[src/rtl/pipe_scroller_if.sv]
// pipe_scroller_if: groups the game-control inputs and the playfield outputs
// of the pipe scroller.
//   start, halt, pattern : game-side controls and generator pattern (master drives)
//   grid, probe          : playfield, column 0 in the low byte; probe = column 0
//   passed, step         : one-cycle pulses following a scroll step
//   running              : high while the scroller is in RUN
//   dbg_state            : current FSM state, for observation only
// Valid/ready is not used here: every signal is a level or a single-cycle pulse
// that is sampled on the rising clock edge. There is no backpressure.
interface pipe_scroller_if #(
    parameter int COLS = 8
);
    logic                start;
    logic                halt;
    logic [7:0]          pattern;
    logic [8*COLS-1:0]   grid;
    logic [7:0]          probe;
    logic                passed;
    logic                step;
    logic                running;
    logic [1:0]          dbg_state;

    modport master (
        output start, halt, pattern,
        input  grid, probe, passed, step, running, dbg_state
    );

    modport slave (
        input  start, halt, pattern,
        output grid, probe, passed, step, running, dbg_state
    );
endinterface

[src/rtl/pipe_scroller.sv]
// pipe_scroller: scrolls generator column patterns right-to-left across a
// COLS-wide, 8-row playfield. One scroll step happens every TICK_DIV cycles
// while running. A pipe column is injected every PIPE_SPACING steps.
//   Clock : system clock
//   reset : synchronous, active-high reset
//   bus   : pipe_scroller_if slave
//           (start/halt/pattern in; grid/probe/passed/step/running/dbg_state out)
module pipe_scroller #(
    parameter int TICK_DIV     = 4,
    parameter int PIPE_SPACING = 4,
    parameter int COLS         = 8
) (
    input  logic            Clock,
    input  logic            reset,
    pipe_scroller_if.slave  bus
);

    localparam int TW = (TICK_DIV > 1) ? $clog2(TICK_DIV) : 1;
    localparam int SW = (PIPE_SPACING > 1) ? $clog2(PIPE_SPACING) : 1;
    localparam logic [TW-1:0] TICK_LAST  = TW'(TICK_DIV - 1);
    localparam logic [SW-1:0] SPACE_LAST = SW'(PIPE_SPACING - 1);

    typedef enum logic [1:0] {
        IDLE = 2'd0,
        RUN  = 2'd1,
        HALT = 2'd2
    } state_t;

    state_t              state, next_state;
    logic [8*COLS-1:0]   grid_q;
    logic [TW-1:0]       tick_cnt;
    logic [SW-1:0]       space_cnt;
    logic                passed_q, step_q, running_q;

    // Control strobes produced by the output process
    logic                clear_game;   // fresh game on entry to RUN
    logic                advance;      // a RUN cycle that is not halted
    logic                do_step;      // advance on the last tick of a step
    logic [7:0]          new_col;

    // State register
    always_ff @(posedge Clock) begin
        if (reset) state <= IDLE;
        else       state <= next_state;
    end

    // Next-state logic
    always_comb begin
        next_state = state;
        case (state)
            IDLE:    if (bus.start) next_state = RUN;
            RUN:     if (bus.halt)  next_state = HALT;   // halt beats start here
            HALT:    if (bus.start) next_state = RUN;
            default: next_state = IDLE;
        endcase
    end

    // Output / control decode
    always_comb begin
        clear_game = 1'b0;
        advance    = 1'b0;
        do_step    = 1'b0;
        new_col    = 8'h00;
        if (state != RUN && bus.start) clear_game = 1'b1;
        // halt suppresses any step due in the same cycle
        if (state == RUN && !bus.halt) begin
            advance = 1'b1;
            do_step = (tick_cnt == TICK_LAST);
        end
        if (space_cnt == '0) new_col = bus.pattern;
    end

    // Playfield datapath and registered pulses
    always_ff @(posedge Clock) begin
        if (reset) begin
            grid_q    <= '0;
            tick_cnt  <= '0;
            space_cnt <= '0;
            passed_q  <= 1'b0;
            step_q    <= 1'b0;
            running_q <= 1'b0;
        end else begin
            passed_q  <= 1'b0;
            step_q    <= 1'b0;
            running_q <= (next_state == RUN);
            if (clear_game) begin
                grid_q    <= '0;
                tick_cnt  <= '0;
                space_cnt <= '0;
            end else if (advance) begin
                if (do_step) begin
                    tick_cnt  <= '0;
                    // column 0 sits in the low byte, so shifting right moves
                    // every column one place to the left on screen
                    grid_q    <= {new_col, grid_q[8*COLS-1:8]};
                    space_cnt <= (space_cnt == SPACE_LAST) ? '0 : space_cnt + 1'b1;
                    passed_q  <= (grid_q[7:0] != 8'h00);
                    step_q    <= 1'b1;
                end else begin
                    tick_cnt <= tick_cnt + 1'b1;
                end
            end
        end
    end

    assign bus.grid      = grid_q;
    assign bus.probe     = grid_q[7:0];
    assign bus.passed    = passed_q;
    assign bus.step      = step_q;
    assign bus.running   = running_q;
    assign bus.dbg_state = state;

endmodule

[src/flat_wrapper.sv]
// flat-port wrapper written by rule: the top's interface ports become plain ports
module pipe_scroller_flat 
#(
    parameter int TICK_DIV     = 4,
    parameter int PIPE_SPACING = 4,
    parameter int COLS         = 8
)
  (Clock, reset, bus_start, bus_halt, bus_pattern, bus_grid, bus_probe, bus_passed, bus_step, bus_running, bus_dbg_state);
  pipe_scroller_if #(.COLS(COLS)) bus_i ();
  input  logic Clock;
  input  logic reset;
  input wire logic [$bits(bus_i.start)-1:0] bus_start;
  input wire logic [$bits(bus_i.halt)-1:0] bus_halt;
  input wire logic [$bits(bus_i.pattern)-1:0] bus_pattern;
  output wire logic [$bits(bus_i.grid)-1:0] bus_grid;
  output wire logic [$bits(bus_i.probe)-1:0] bus_probe;
  output wire logic [$bits(bus_i.passed)-1:0] bus_passed;
  output wire logic [$bits(bus_i.step)-1:0] bus_step;
  output wire logic [$bits(bus_i.running)-1:0] bus_running;
  output wire logic [$bits(bus_i.dbg_state)-1:0] bus_dbg_state;
  assign bus_i.start = bus_start;
  assign bus_i.halt = bus_halt;
  assign bus_i.pattern = bus_pattern;
  assign bus_grid = bus_i.grid;
  assign bus_probe = bus_i.probe;
  assign bus_passed = bus_i.passed;
  assign bus_step = bus_i.step;
  assign bus_running = bus_i.running;
  assign bus_dbg_state = bus_i.dbg_state;
  pipe_scroller #(.TICK_DIV(TICK_DIV), .PIPE_SPACING(PIPE_SPACING), .COLS(COLS)) u_core (.Clock(Clock), .reset(reset), .bus(bus_i));
endmodule
[config.mk]
export PLATFORM = ihp-sg13g2
export DESIGN_NAME = pipe_scroller_flat
export DESIGN_NICKNAME = d
export VERILOG_FILES = /design/src/rtl/pipe_scroller_if.sv /design/src/rtl/pipe_scroller.sv /design/src/flat_wrapper.sv
export SDC_FILE = /design/constraint.sdc
export NUM_CORES = 1
export LEC_CHECK = 0
export BUFFER_PORTS_ARGS = -buffer_cell sg13g2_buf_4
export CORE_ASPECT_RATIO = 0.75
export CORE_MARGIN = 20
export CORE_UTILIZATION = 30
export DETAILED_ROUTE_END_ITERATION = 12
export RECOVER_POWER = 25
export SYNTH_ARGS = -nofsm -noshare
export SYNTH_HDL_FRONTEND = slang
export SYNTH_SLANG_ARGS = --single-unit
[constraint.sdc]
create_clock -name Clock -period 0.95 [get_ports Clock]
set_input_delay 0.0475 -clock Clock [delete_from_list [all_inputs] [get_ports Clock]]
set_output_delay 0.0475 -clock Clock [all_outputs]
set_load 0.03 [all_outputs]
[ihp-sg13g2_excerpts/config.mk]
# Excerpt of ihp-sg13g2/config.mk
# A value set with ?= is a default, which the design's own settings replace.
export DONT_USE_CELLS += \
sg13g2_lgcp_1 \
sg13g2_sighold \
sg13g2_slgcp_1 \
sg13g2_dfrbp_2
export IO_PLACER_V ?= Metal2
export IO_PLACER_H ?= Metal3
export MIN_ROUTING_LAYER    ?= Metal2
export MAX_ROUTING_LAYER    ?= Metal5
[ihp-sg13g2_excerpts/tech.lef]
# Excerpt of ihp-sg13g2/lef/sg13g2_tech.lef
LAYER Metal1
  TYPE ROUTING ;
  DIRECTION HORIZONTAL ;
  PITCH 0.42 ;
  WIDTH 0.16 ;
END Metal1
LAYER Metal2
  TYPE ROUTING ;
  DIRECTION VERTICAL ;
  PITCH 0.48 ;
  WIDTH 0.20 ;
END Metal2
LAYER Metal3
  TYPE ROUTING ;
  DIRECTION HORIZONTAL ;
  PITCH 0.42 ;
  WIDTH 0.20 ;
END Metal3
LAYER Metal4
  TYPE ROUTING ;
  DIRECTION VERTICAL ;
  PITCH 0.48 ;
  WIDTH 0.20 ;
END Metal4
LAYER Metal5
  TYPE ROUTING ;
  DIRECTION HORIZONTAL ;
  PITCH 0.42 ;
  WIDTH 0.20 ;
END Metal5
# Excerpt of ihp-sg13g2/lef/sg13g2_stdcell.lef
SITE CoreSite
  CLASS CORE ;
  SIZE 0.48 BY 3.78 ;
END CoreSite
[ihp-sg13g2_excerpts/setRC.tcl]
# Excerpt of ihp-sg13g2/setRC.tcl
# Resistance in kohm and capacitance in pF, per um of wire. Final timing uses extracted values instead.
set_layer_rc -layer Metal2 -resistance 2.53519E-03 -capacitance 1.69121E-04
set_layer_rc -layer Metal3 -resistance 1.54329E-03 -capacitance 1.82832E-04
set_layer_rc -layer Metal4 -resistance 6.31424E-04 -capacitance 1.66454E-04
set_layer_rc -layer Metal5 -resistance 6.84051E-04 -capacitance 8.57431E-05
set_wire_rc -signal -resistance 2.07259E-03 -capacitance 1.73072E-04
set_wire_rc -clock -resistance 2.48603E-03 -capacitance 1.44812E-04
[ihp-sg13g2_excerpts/cells.lib]
/* Excerpt of the cell library that the flow read, with its values unchanged. Cells: for some kinds
   of gate, the type with the most total area after synthesis (run 1). Some cells of the worst setup
   path after layout (run 1) are included. Delay tables are given for some arcs of that path, cut to
   the rows and columns near its slews and loads. The other tables are samples, cut to their first
   index points. Other cells, attributes and tables are omitted. */
/* ihp-sg13g2/lib/sg13g2_stdcell_typ_1p20V_25C.lib */
library (sg13g2_stdcell_typ_1p20V_25C) {
  delay_model : table_lookup;
  capacitive_load_unit (1,pf);
  leakage_power_unit : "1pW";
  time_unit : "1ns";
  voltage_unit : "1V";
  nom_temperature : 25;
  nom_voltage : 1.2;
  operating_conditions (sg13g2_stdcell_typ_1p20V_25C) {
    process : 1;
    temperature : 25;
    voltage : 1.2;
  }
  power_lut_template (POWER_7x7ds1) {
    variable_1 : input_transition_time;
    variable_2 : total_output_net_capacitance;
  }
  lu_table_template (TIMING_DELAY_7x7ds1) {
    variable_1 : input_net_transition;
    variable_2 : total_output_net_capacitance;
  }
  power_lut_template (passive_POWER_7x1ds1) {
    variable_1 : input_transition_time;
  }
  cell (sg13g2_a21oi_1) {
    area : 9.072;
    cell_leakage_power : 114.477;
    pin (Y) {
      direction : "output";
      function : "!((A1*A2)+B1)";
      timing () {
        related_pin : "A1";
        timing_sense : negative_unate;
        timing_type : combinational;
        cell_rise (TIMING_DELAY_7x7ds1) {
          index_1 ("0.0186, 0.0966");
          index_2 ("0.001, 0.0234");
          values ( \
            "0.0469102, 0.178703", \
            "0.0726478, 0.211162" \
          );
        }
      }
    }
    pin (A1) {
      direction : "input";
      capacitance : 0.00301392;
    }
    pin (A2) {
      direction : "input";
      capacitance : 0.00304949;
    }
    pin (B1) {
      direction : "input";
      capacitance : 0.00287829;
    }
  }
  cell (sg13g2_buf_4) {
    area : 14.5152;
    cell_leakage_power : 337.354;
    pin (X) {
      direction : "output";
      function : "A";
    }
    pin (A) {
      direction : "input";
      capacitance : 0.00370215;
    }
  }
  cell (sg13g2_buf_8) {
    area : 23.5872;
    pin (X) {
      direction : "output";
      function : "A";
      timing () {
        related_pin : "A";
        timing_sense : positive_unate;
        timing_type : combinational;
        cell_rise (TIMING_DELAY_7x7ds1) {
          index_1 ("0.174, 0.3294, 0.6408");
          index_2 ("0.001, 0.1872, 0.312");
          values ( \
            "0.118276, 0.194256, 0.23788", \
            "0.153844, 0.234287, 0.277558", \
            "0.202884, 0.292883, 0.335451" \
          );
        }
      }
    }
    pin (A) {
      direction : "input";
      capacitance : 0.00856578;
    }
  }
  cell (sg13g2_dfrbpq_1) {
    area : 48.9888;
    cell_leakage_power : 510.516;
    pin (Q) {
      direction : "output";
      function : "IQ";
    }
    pin (CLK) {
      direction : "input";
      capacitance : 0.00276968;
      internal_power () {
        rise_power (passive_POWER_7x1ds1) {
          index_1 ("0.0186, 0.0966, 0.174");
          values ( \
            "0.0110468, 0.0106605, 0.0106869" \
          );
        }
      }
    }
    pin (D) {
      direction : "input";
      capacitance : 0.00141962;
    }
    pin (RESET_B) {
      direction : "input";
      capacitance : 0.00508666;
    }
    ff (IQ,IQN) {
      clear : "RESET_B'";
      clocked_on : "CLK";
      next_state : "D";
    }
  }
  cell (sg13g2_dfrbpq_2) {
    area : 50.8032;
    pin (Q) {
      direction : "output";
      function : "IQ";
      timing () {
        related_pin : "CLK";
        timing_sense : non_unate;
        timing_type : rising_edge;
        cell_fall (TIMING_DELAY_7x7ds1) {
          index_1 ("0.0186, 0.0966");
          index_2 ("0.001, 0.0468");
          values ( \
            "0.166796, 0.229169", \
            "0.204373, 0.266674" \
          );
        }
      }
    }
    pin (CLK) {
      direction : "input";
      capacitance : 0.00277906;
    }
    pin (D) {
      direction : "input";
      capacitance : 0.00142328;
    }
    pin (RESET_B) {
      direction : "input";
      capacitance : 0.00513072;
    }
    ff (IQ,IQN) {
      clear : "RESET_B'";
      clocked_on : "CLK";
      next_state : "D";
    }
  }
  cell (sg13g2_nand2_1) {
    area : 7.2576;
    cell_leakage_power : 81.2456;
    pin (Y) {
      direction : "output";
      function : "!(A*B)";
      internal_power () {
        related_pin : "B";
        rise_power (POWER_7x7ds1) {
          index_1 ("0.0186, 0.0966");
          index_2 ("0.001, 0.0234");
          values ( \
            "0.00191815, 0.00206323", \
            "0.00176814, 0.00192937" \
          );
        }
      }
    }
    pin (A) {
      direction : "input";
      capacitance : 0.00288593;
    }
    pin (B) {
      direction : "input";
      capacitance : 0.00297812;
    }
  }
  cell (sg13g2_nand2b_2) {
    area : 14.5152;
    pin (Y) {
      direction : "output";
      function : "!(!A_N*B)";
      timing () {
        related_pin : "A_N";
        timing_sense : positive_unate;
        timing_type : combinational;
        cell_fall (TIMING_DELAY_7x7ds1) {
          index_1 ("0.0186, 0.0966");
          index_2 ("0.001, 0.0468, 0.078");
          values ( \
            "0.0842136, 0.188233, 0.254974", \
            "0.122387, 0.226631, 0.293458" \
          );
        }
      }
    }
    pin (A_N) {
      direction : "input";
      capacitance : 0.00219968;
    }
    pin (B) {
      direction : "input";
      capacitance : 0.00561566;
    }
  }
  cell (sg13g2_nor3_2) {
    area : 16.3296;
    pin (Y) {
      direction : "output";
      function : "!(A+B+C)";
      timing () {
        related_pin : "B";
        timing_sense : negative_unate;
        timing_type : combinational;
        cell_rise (TIMING_DELAY_7x7ds1) {
          index_1 ("0.0186, 0.0966");
          index_2 ("0.001, 0.0468, 0.078");
          values ( \
            "0.0646975, 0.269395, 0.406645", \
            "0.0892436, 0.298488, 0.43628" \
          );
        }
      }
    }
    pin (A) {
      direction : "input";
      capacitance : 0.00575969;
    }
    pin (B) {
      direction : "input";
      capacitance : 0.0057518;
    }
    pin (C) {
      direction : "input";
      capacitance : 0.00557185;
    }
  }
}
## Word level (Yosys, flattened, before mapping)

Cells that the tools add are included.

- Logic and storage cells: 38
- Output and inout bits: 77
- Input bits: 12
- Register bits: 73

- Reductions and logical operators: 11
- Add/subtract/negate cells: 2
- Bitwise operators: 2
- Eq/ne operators: 6
- Multiplexer cells: 10

Operator list:

| kind | number |
|---|---|
| $mux 2 | 4 |
| $mux 8 | 1 |
| $reduce_bool 8->1 | 1 |
| $eq 2x2->1 const B | 3 |
| $add 2x1->2 const B | 2 |
| $eq 2x1->1 const B | 2 |
| $logic_not 2->1 | 2 |
| $mux 1 | 4 |
| $pmux 2 s2 | 1 |
| $reduce_or 2->1 | 2 |
| $reduce_or 4->1 | 1 |
| $reduce_or 3->1 | 1 |
| $logic_and 1x1->1 | 2 |
| $ne 2x1->1 const B | 1 |
| $not 1->1 | 2 |
| $reduce_and 2->1 | 1 |
| $logic_not 1->1 | 1 |

## Longest topological paths before layout

Gate-level depths: netlist (run 1).

- Depth in word-level cells: 5
- Mapped depth: 6
- Gate-level depth less buffers: 4

## Worst setup path before layout (run 1)

No wires, ideal clock.

- Path type: register -> register
- Start point: register u_core.state[1] (netlist: u_core.bus.dbg_state[1])
- End point: register u_core.grid_q[0] (netlist: u_core.bus.grid[0])
- Stages on the path, launching flop included: 7
- Library setup time: 0.123 ns
- Clock period less this slack: 0.985 ns
- Setup slack: -0.035 ns
- Data arrival time: 0.862 ns
- Data required time: 0.827 ns
- Path through: dfrbpq_1 nand2b_2 a21o_1 buf_4 buf_4 buf_4 a21oi_1

- Cells in the longest elaborated chain, start to end: 4

RTL lines:

| what | RTL line | RTL |
|---|---|---|
| from (decl) | pipe_scroller.sv:29 | `state_t state, next_state;` |
| from (signal assigned) | pipe_scroller.sv:44 | `else state <= next_state;` |
| $eq 2x1->1 / $ne 2x1->1 (equally long branches) | pipe_scroller.sv:66, pipe_scroller.sv:64 |  |
| $logic_and 1x1->1, on equally long branches | pipe_scroller.sv:66, pipe_scroller.sv:64 |  |
| $mux 1, on equally long branches | pipe_scroller.sv:66, pipe_scroller.sv:64 |  |
| $reduce_and 2->1 (no source line) / $reduce_or 2->1 (equally long branches) | -- |  |
| to (signal assigned) | pipe_scroller.sv:95 | `grid_q <= {new_col, grid_q[8*COLS-1:8]};` |
| to (decl) | pipe_scroller.sv:30 | `logic [8*COLS-1:0] grid_q;` |

Several ways; a longest one is shown, not always the timed one.
A chain may end at the register's enable or synchronous reset.

## Worst setup path in the final report (run 1)

- Start point: register u_core.state[1] (netlist: u_core.bus.dbg_state[1])
- End point: register u_core.grid_q[56] (netlist: u_core.bus.grid[56])

The elaborated chain is that of the path after synthesis.

## The excerpt's cells in the synthesized netlist (run 1)

Instances and area:

| cell | number | area of all instances (µm²) |
|---|---|---|
| dfrbpq_1 | 72 | 3527.2 |
| nand2_1 | 122 | 885.4 |
| a21oi_1 | 65 | 589.7 |
| buf_4 | 10 | 145.2 |
| buf_8 | 6 | 141.5 |
| nor3_2 | 1 | 16.3 |
| nand2b_2 | 1 | 14.5 |
| types not in the excerpt (17) | 49 | 435.4 |
| total | 326 | 5755.2 |

## Cell delays on the worst setup path of the routed design (run 1)

Loads are pin plus wire capacitance. Wire resistance can move a delay away from a plain table lookup.

- Path type: register -> register
- Clock arrival at the launching flip-flop: 0.2903 ns

Arc by arc:

| cell | timing arc | edge in and out | input wire delay (ns) | input slew (ns) | fanout | load capacitance (pF) | arc delay (ns) | arrival at the output (ns) |
|---|---|---|---|---|---|---|---|---|
| dfrbpq_2 | CLK->Q | rise->fall | 0.0000 | 0.0273 | 2 | 0.0081 | 0.1806 | 0.4709 |
| nand2b_2 | A_N->Y | fall->fall | 0.0001 | 0.0266 | 4 | 0.0185 | 0.1278 | 0.5988 |
| nor3_2 | B->Y | fall->rise | 0.0002 | 0.0680 | 3 | 0.0257 | 0.1922 | 0.7911 |
| buf_8 | A->X | rise->rise | 0.0004 | 0.1915 | 5 | 0.0876 | 0.1572 | 0.9487 |
| buf_16 | A->X | rise->rise | 0.0012 | 0.0602 | 7 | 0.0428 | 0.0842 | 1.0341 |
| nand3_1 | A->Y | rise->fall | 0.0008 | 0.0260 | 1 | 0.0043 | 0.0664 | 1.1013 |
| a21oi_1 | A1->Y | fall->rise | 0.0000 | 0.0634 | 1 | 0.0036 | 0.0777 | 1.1790 |

- Data arrival time: 1.1790 ns
- Data required time: 1.1198 ns
- Setup slack: -0.0593 ns

==> results of run 1 <==
-- cell families (layout without fill, tap and decap cells) --
kind of cell	count (synthesis)	in the layout
and+or+nand+nor	150	150
AOI/OAI and AO/OA	67	67
DFF	72	72
buffers and inverters	32	179
xor gates and xnor gates	4	4
other	1	72
-- flip-flops by register name (all words and copies together) (netlist names) --
signal and count:
u_core.bus.grid 64, u_core.bus.dbg_state 2, u_core.space_cnt 2, u_core.tick_cnt 2, u_core.bus.passed 1, u_core.bus.step 1
-- per-layer routing --
metal / track usage / up-vias / part of all wire
Metal1: - / 1468 / -
Metal4: 0 / 0 / 0.0082
Metal5: 0 / - / 0
Metal3: 0.0933 / 22 / 0.47
Metal2: 0.130 / 1144 / 0.53
-- final cells by class --
type	count	area [um^2]	area share
Clock buffer	23	793	0.0869
Multi-Input combinational cell	221	2100	0.230
Clock inverter	8	43.5	0.00477
Tie cell	72	523	0.0573
Inverter	1	5.44	0.000597
Timing Repair Buffer	147	2120	0.233
Sequential cell	72	3530	0.387
-- what timing repair did --
item	CTS	global route
pin swaps	19	16
gates resized for setup	31	57
setup buffers	1	3
setup endpoints to repair	51	68
endpoints found under the hold margin	10	0
hold buffers	11	0
-- where the power goes --
group	internal (W)	switching [W]
Sequential	0.00411	0.00000243
Combinational	0.000103	0.000116
Clock	0.00261	0.00106
-- worst register-to-register path: stages, from the launching register on --
cell and delay (ns):
dfrbpq_2 0.18, nand2b_2 0.13, nor3_2 0.19, buf_8 0.16, buf_16 0.09, nand3_1 0.07, a21oi_1 0.08
-- layout by cell type (no fill, tap or decap), drive strengths merged, types with 2 or more instances in the layout --
cell type and count:
buf 159, nand2b 4, nor3 2, dfrbpq 72, nand2 122, nor2 9, tiehi 72, nand3 8
inv 9, nor4 2, dlygate4sd3 11, a21oi 65, xnor2 3
-- worst min path at each step --
stage,to,startpoint,cells past startpoint,slack (ns)
finish,u_core.tick_cnt[1],bus_halt,6,0.18
CTS,u_core.tick_cnt[1],bus_halt,6,0.16
global route,u_core.tick_cnt[1],bus_halt,6,0.20
global placement,u_core.bus.dbg_state[0],reset,2,0.18
floorplan,u_core.bus.dbg_state[0],reset,1,0.10
detailed placement,u_core.bus.dbg_state[0],reset,2,0.18
-- per-stage QoR --
stage                     utilization  setup TNS, ns
after floorplan                     -              0
after global placement          0.412         -0.827
after detailed placement        0.412          -1.88
after CTS                       0.478          -2.07
after global routing            0.488          -4.63
final                           0.488          -1.68
==> impl_metrics.toml, run 1 <==
[cts]
clk_latency_ns = 0.29
cts-buffers-inserted = 17
cts_root_buffer = "buf_8"
clockBufferDepth = 2
cts.clk_slew.worst_paths_ns = 0.03
htreeDepth = 4
cts_tree = "done"
clock_sinks = 72

[status]
failed_checks = "max-fanout violations, negative setup slack"
status = "finished with violations"

[place]
dp_cells = 498
io_buffers = 88
dp_hpwl_um = 10100
place_ws_ns = -0.0773
postPlaceCellArea_um2 = 7690
gp_congestion = 0.547

[layout]
final.fill_count = 1073
antenna_cells = 0
area_delta_synth_final_pct = 58.5
nets = 544
final_cells = 544
fin_area_um2 = 9120
drive_gt1_frac = 0.340

[yosys]
synth_seq_cells = 72
synthMuxAreaShare = 0
synth-xor-area-share = 0.0101
synth_area_um2 = 5760
synth_top_area_share = 0.613
synth_compound_area_frac = 0.107
synthDistinctLibCells = 24
yosysMostFrequentCell = "nand2_1"
yosys-top-cells-area = "dfrbpq_1 61%, nand2_1 15%, a21oi_1 10%, buf_4 2.5%, buf_8 2.5%"
yosysTopAreaCell = "dfrbpq_1"
yosysWarningCount = 1
netlist_instances = 326
yosysSeqAreaShare = 0.613
synth.avg_cell_area_um2 = 17.7
yosys-top-cells-count = "122 x nand2_1, 72 x dfrbpq_1, 65 x a21oi_1, 14 x buf_1, 10 x buf_4"
ys.flop_type = "dfrbpq_1"
synth_comb_area_leader = "simple AND/OR/NAND/NOR gates"
synth_simple_gate_area_frac = 0.199

[worst_setup_path]
crit_type = "reg -> reg"
r2r_start = "u_core.bus.dbg_state[1]"
worstSetupEndpointType = "flip-flop"
critPathMaxFanout = 7
reg2reg_depth = 6
critPathRequiredTime_ns = 1.12
timing.rr.end = "u_core.bus.grid[56]"
path_cells = "nand2b_2 > nor3_2 > buf_8 > buf_16 > nand3_1 > a21oi_1"
slowest_delay_ns = 0.19
worstSetupEndpoint = "u_core.bus.grid[56]"
cp-start-kind = "flip-flop"
path_buf_inv = 2
cp_slowest_cell = "nor3_2"
startpoint = "u_core.bus.dbg_state[1]"
cpLargestDelayFamily = "simple AND/OR/NAND/NOR gates"
cp_data_arrival_time_ns = 1.18
r2r_setup_slack_ns = -0.06
crit_cells = 6

[routing]
metal4WireLength_um = 108
vias = 2634
wire_per_inst_um = 24.2
routed_wl_um = 13100
drtIter0Drc = 100
wl_metal2_um = 6920
viasPerCell = 4.84
drcViolationCount = 0
drtPass1Iterations = 4
antenna_left = 0
wl_metal3_um = 6110

[timing]
final_max_slew_viol_count = 0
worstMarginPinSlew_ns = 0.192
setup_slack_ns = -0.0593
fanout_violations = 1
period_share = 1.06
hold_violations = 0
fmax_ghz = 0.991
whs_ns = 0.184
final.setup_skew_ns = 0.00420
rsz0062_at_grt = "yes"
max_slew_margin = 0.924
period_needed_ns = 1.01
setup_viol = 60

[die]
core_area_um2 = 18700
start_util = 0.308
die_h_um = 160
dieArea_um2 = 32000
fp.dieW_um = 200
tap-cell-count = 0
io_pins = 89
rows = 31

[grt]
grt_max_degree = 17
grt_pass1_wl_um = 19500
gr-usage-all-layers = 0.0550
globalRouteOverflowTotal = 0
grt_pass1_vias = 2727
antenna_found_initial = 0

[power]
total_power_w = 0.00801
power.leakage_nw = 671
p_per_area_nw_per_um2 = 878
irDropWorstVdd_mv = 18.6

[worst_hold_path]
min_path_type = "in -> reg"

[flow_run]
max_cap_violations = 0
No activity file was read; power rests on OpenSTA's default activity.
==> run 2, diff against run 1 <==
--- a/config.mk
+++ b/config.mk
@@ -11,6 +11,7 @@
 export CORE_UTILIZATION = 30
 export DETAILED_ROUTE_END_ITERATION = 12
 export RECOVER_POWER = 25
+export SETUP_SLACK_MARGIN = 0.05
 export SYNTH_ARGS = -nofsm -noshare
 export SYNTH_HDL_FRONTEND = slang
 export SYNTH_SLANG_ARGS = --single-unit
==> impl_metrics.toml, run 2 (synthesized netlist as in run 1, its figures left out) <==
[flow_run]
max_cap_violations = 0

[layout]
layout_commonest_cell = "nand2_1"
largest_reg_flops = 64
final-seq-area_um2 = 3530
final_util = 0.497
final_cells = 555
final.fill_count = 1057
drive_gt1_frac = 0.337
multiInputGateArea_um2 = 2090
layout_common_cells = "95 x nand2_1, 79 x buf_4, 72 x tiehi"
nets = 554
area_delta_synth_final_pct = 61.3
antenna_cells = 0

[timing]
period_share = 1.05
final_max_slew_viol_count = 0
final.setup_skew_ns = 0.0157
fanout_violations = 1
tns_ns = -0.769
setup_viol = 58
hold_violations = 0
worstMarginPinSlew_ns = 0.197
setup_slack_ns = -0.0481
rsz0062_at_grt = "yes"
period_needed_ns = 0.998
fmax_ghz = 1.00
max_slew_margin = 0.921

[cts]
cts_root_buffer = "buf_8"
cts_tree = "done"
htreeDepth = 4
clk_latency_ns = 0.30
clockBufferDepth = 2
clock_sinks = 72
cts-buffers-inserted = 17
cts.clk_slew.worst_paths_ns = 0.03

[routing]
metal4WireLength_um = 107
wl_metal2_um = 6960
routed.top_layer = "Metal4"
wire_per_inst_um = 23.8
drtIter0Drc = 93
antenna_left = 0
drcViolationCount = 0
drtPass1Iterations = 4
wl_metal3_um = 6130
routed_wl_um = 13200
viasPerCell = 4.87
vias = 2702

[die]
io_pins = 89
start_util = 0.308
dieArea_um2 = 32000
core_area_um2 = 18700
tap-cell-count = 0
rows = 31
fp.dieW_um = 200
die_h_um = 160

[worst_setup_path]
critPathMaxFanout = 8
r2r_setup_slack_ns = -0.05
worstSetupEndpointType = "flip-flop"
crit_type = "reg -> reg"
cp_data_arrival_time_ns = 1.16
critPathRequiredTime_ns = 1.11
cp-start-kind = "flip-flop"

[place]
place_ws_ns = -0.0516
dp_hpwl_um = 9770
dp_cells = 499
io_buffers = 88
gp_congestion = 0.543

[power]
power.leakage_nw = 663
irDropWorstVdd_mv = 8.25
p_per_area_nw_per_um2 = 869

[status]
failed_checks = "max-fanout violations, negative setup slack"
status = "finished with violations"

[grt]
gr-usage-all-layers = 0.0550
grt_max_degree = 17
grt_pass1_wl_um = 19500
grt_pass1_vias = 2824
antenna_found_initial = 0
globalRouteOverflowTotal = 0

[worst_hold_path]
min_path_type = "in -> reg"
## run 2: changes by cell type in the layout (fill, tap and decap cells not counted), sizes merged
cell	previous run	this run
buf	159	170
## run 2: final timing paths
kind | startpoint | end | cells past startpoint
min reg2reg | u_core.bus.grid[26] | u_core.bus.grid[18] | 2
max reg2reg | u_core.bus.dbg_state[1] | u_core.bus.grid[62] | 6
max | u_core.bus.dbg_state[1] | u_core.bus.grid[62] | 6
min | bus_halt | u_core.tick_cnt[1] | 5
## run 2: final cells by class
cell class	count	share of cell area
flip-flops and latches	72	0.380
repair buffers	157	0.247
multi-input cells	221	0.225
clock buffers	24	0.0862
tie cells	72	0.0563
clock inverters	8	0.00469
inverters	1	0.000586
## run 2: per-stage QoR
| step | hold slack (ns) | instance area (um^2) | total power (W) |
|---|---|---|---|
| floorplan | 0.100 | 6270 | 0.00424 |
| global placement | 0.186 | 7630 | 0.00431 |
| detailed placement | 0.185 | 7630 | 0.00431 |
| CTS | 0.101 | 8940 | 0.00807 |
| global route | 0.109 | 9280 | 0.00827 |
| finish | 0.108 | 9280 | 0.00807 |
## run 2: what timing repair did
action | 4_1_cts | 5_1_grt
endpoints found under the setup margin | 68 | 70
hold endpoints to repair | 10 | 0
hold buffers | 11 | 0
pin swaps | 23 | 15
setup buffers | 2 | 11
gates resized for setup | 41 | 65
## run 2: metal layers
metal   up-vias  GRT usage
Metal1     1489          -
Metal2     1186      0.130
Metal3       27     0.0932
Metal4        0          0
Metal5        -          0
## run 2: power breakdown
group	switching, W	total (W)	internal [W]
Clock	0.00107	0.00369	0.00262
Sequential	0.00000210	0.00412	0.00411
Combinational	0.000124	0.000260	0.000136
Total	0.00119	0.00807	0.00687
## run 2: critical path: stages (launching register included)
cell	delay (ns)
dfrbpq_2	0.18
nand2b_2	0.13
nor3_2	0.18
buf_8	0.15
buf_16	0.09
nand3_1	0.07
a21oi_1	0.08
==> run 3, diff against run 2 <==
--- a/config.mk
+++ b/config.mk
@@ -5,12 +5,13 @@
 export SDC_FILE = /design/constraint.sdc
 export NUM_CORES = 1
 export LEC_CHECK = 0
+export ABC_AREA = 0
 export BUFFER_PORTS_ARGS = -buffer_cell sg13g2_buf_4
 export CORE_ASPECT_RATIO = 0.75
 export CORE_MARGIN = 20
 export CORE_UTILIZATION = 30
 export DETAILED_ROUTE_END_ITERATION = 12
-export RECOVER_POWER = 25
+export RECOVER_POWER = 50
 export SETUP_SLACK_MARGIN = 0.05
 export SYNTH_ARGS = -nofsm -noshare
 export SYNTH_HDL_FRONTEND = slang
==> impl_metrics.toml, run 3 (synthesized netlist as in run 1, its figures left out) <==
[status]
status = "finished with violations"
failed_checks = "max-fanout violations, negative setup slack"

[worst_setup_path]
timing.rr.end = "u_core.bus.grid[62]"
reg2reg_depth = 6
startpoint = "u_core.bus.dbg_state[1]"
critPathRequiredTime_ns = 1.12
cp_data_arrival_time_ns = 1.16
r2r_start = "u_core.bus.dbg_state[1]"
worstSetupEndpointType = "flip-flop"
cp-start-kind = "flip-flop"
crit_type = "reg -> reg"
critPathMaxFanout = 8
r2r_setup_slack_ns = -0.05

[layout]
largest_reg_flops = 64
drive_gt1_frac = 0.299
antenna_cells = 0
layout_common_cells = "95 x nand2_1, 72 x tiehi, 70 x dfrbpq_1"
layout_commonest_cell = "nand2_1"
area_delta_synth_final_pct = 58.7
final_util = 0.489
final_cells = 555
nets = 554

[timing]
worstMarginPinSlew_ns = 0.211
hold_violations = 0
max_slew_margin = 0.916
period_share = 1.05
final.setup_skew_ns = 0.0139
final_max_slew_viol_count = 0
whs_ns = 0.108
period_needed_ns = 0.997
setup_slack_ns = -0.0475
rsz0062_at_grt = "yes"
fanout_violations = 1
fmax_ghz = 1.00
setup_viol = 57

[routing]
wl_metal2_um = 7030
antenna_left = 0
drtPass1Iterations = 4
metal4WireLength_um = 56
routed_wl_um = 13200
wire_per_inst_um = 23.8
viasPerCell = 4.87
drcViolationCount = 0
vias = 2702
drtIter0Drc = 109
wl_metal3_um = 6140

[die]
fp.dieW_um = 200
start_util = 0.308
io_pins = 89
tap-cell-count = 0
dieArea_um2 = 32000
die_h_um = 160
core_area_um2 = 18700
rows = 31

[cts]
cts-buffers-inserted = 17
cts_root_buffer = "buf_8"
cts.clk_slew.worst_paths_ns = 0.03
clockBufferDepth = 2
cts_tree = "done"
clk_latency_ns = 0.30
clock_sinks = 72
htreeDepth = 4

[place]
gp_congestion = 0.543
dp_hpwl_um = 9770
dp_cells = 499
place_ws_ns = -0.0516
io_buffers = 88

[worst_hold_path]
min_delay_path_depth = 5
hold_end = "u_core.tick_cnt[1]"
min_path_type = "in -> reg"
min_from = "bus_halt"

[power]
total_power_w = 0.00807
p_per_area_nw_per_um2 = 884
irDropWorstVdd_mv = 8.28
power.leakage_nw = 667

[grt]
globalRouteOverflowTotal = 0
gr-usage-all-layers = 0.0550
grt_pass1_wl_um = 19500
grt_max_degree = 17
grt_pass1_vias = 2824
antenna_found_initial = 0

[flow_run]
max_cap_violations = 0
## run 3: cell types whose count changed in the layout (fill, tap and decap cells not counted)
cell | before | now
buf_1 | 48 | 69
buf_4 | 79 | 58
## run 3: per-layer routing
layer | part of all wire | vias to the layer above | track usage
Metal1 | - | 1492 | -
Metal2 | 0.53 | 1195 | 0.130
Metal3 | 0.46 | 15 | 0.0932
Metal4 | 0.0042 | 0 | 0
Metal5 | 0 | - | 0
## run 3: stage by stage
stage          instance area [um^2]  setup TNS [ns]
6_report                       9130          -0.753
4_1_cts                        8940          -0.351
3_3_place_gp                   7630         -0.0414
3_5_place_dp                   7630          -0.971
5_1_grt                        9130           -3.74
2_1_floorplan                  6270               0
## run 3: layout make-up
class / count / area (um^2)
clock inverter: 8 / 43.5
multi-input combinational: 221 / 2090
tie: 72 / 523
clock buffer: 24 / 800
timing repair buffer: 157 / 2140
fill: 1070 / 9540
inverter: 1 / 5.44
sequential: 72 / 3530
## run 3: power breakdown
group | switching, W | internal, W
Clock | 0.00107 | 0.00262
Combinational | 0.000124 | 0.000136
Sequential | 0.00000209 | 0.00411
## run 3: worst max-delay path, cell delays in order (launching register included)
cell and delay, ns:
dfrbpq_2 0.18, nand2b_2 0.13, nor3_2 0.18, buf_8 0.15
buf_16 0.09, nand3_1 0.07, a21oi_1 0.08
## run 3: timing repair
item	4_1_cts	5_1_grt
resized for setup	41	65
hold endpoints to repair	10	0
hold buffers	11	0
setup buffers	2	11
pin swaps	23	15
endpoints found under the setup margin	68	70
## run 3: worst max-delay path by stage
stage | to | slack, ns | cells past startpoint
6_report | u_core.bus.grid[62] | -0.05 | 6
5_1_grt | u_core.bus.grid[57] | -0.10 | 6
4_1_cts | u_core.bus.grid[56] | -0.02 | 6
3_5_place_dp | u_core.bus.grid[18] | -0.05 | 6
3_3_place_gp | u_core.bus.grid[46] | -0.01 | 6
2_1_floorplan | u_core.bus.grid[20] | 0.02 | 6
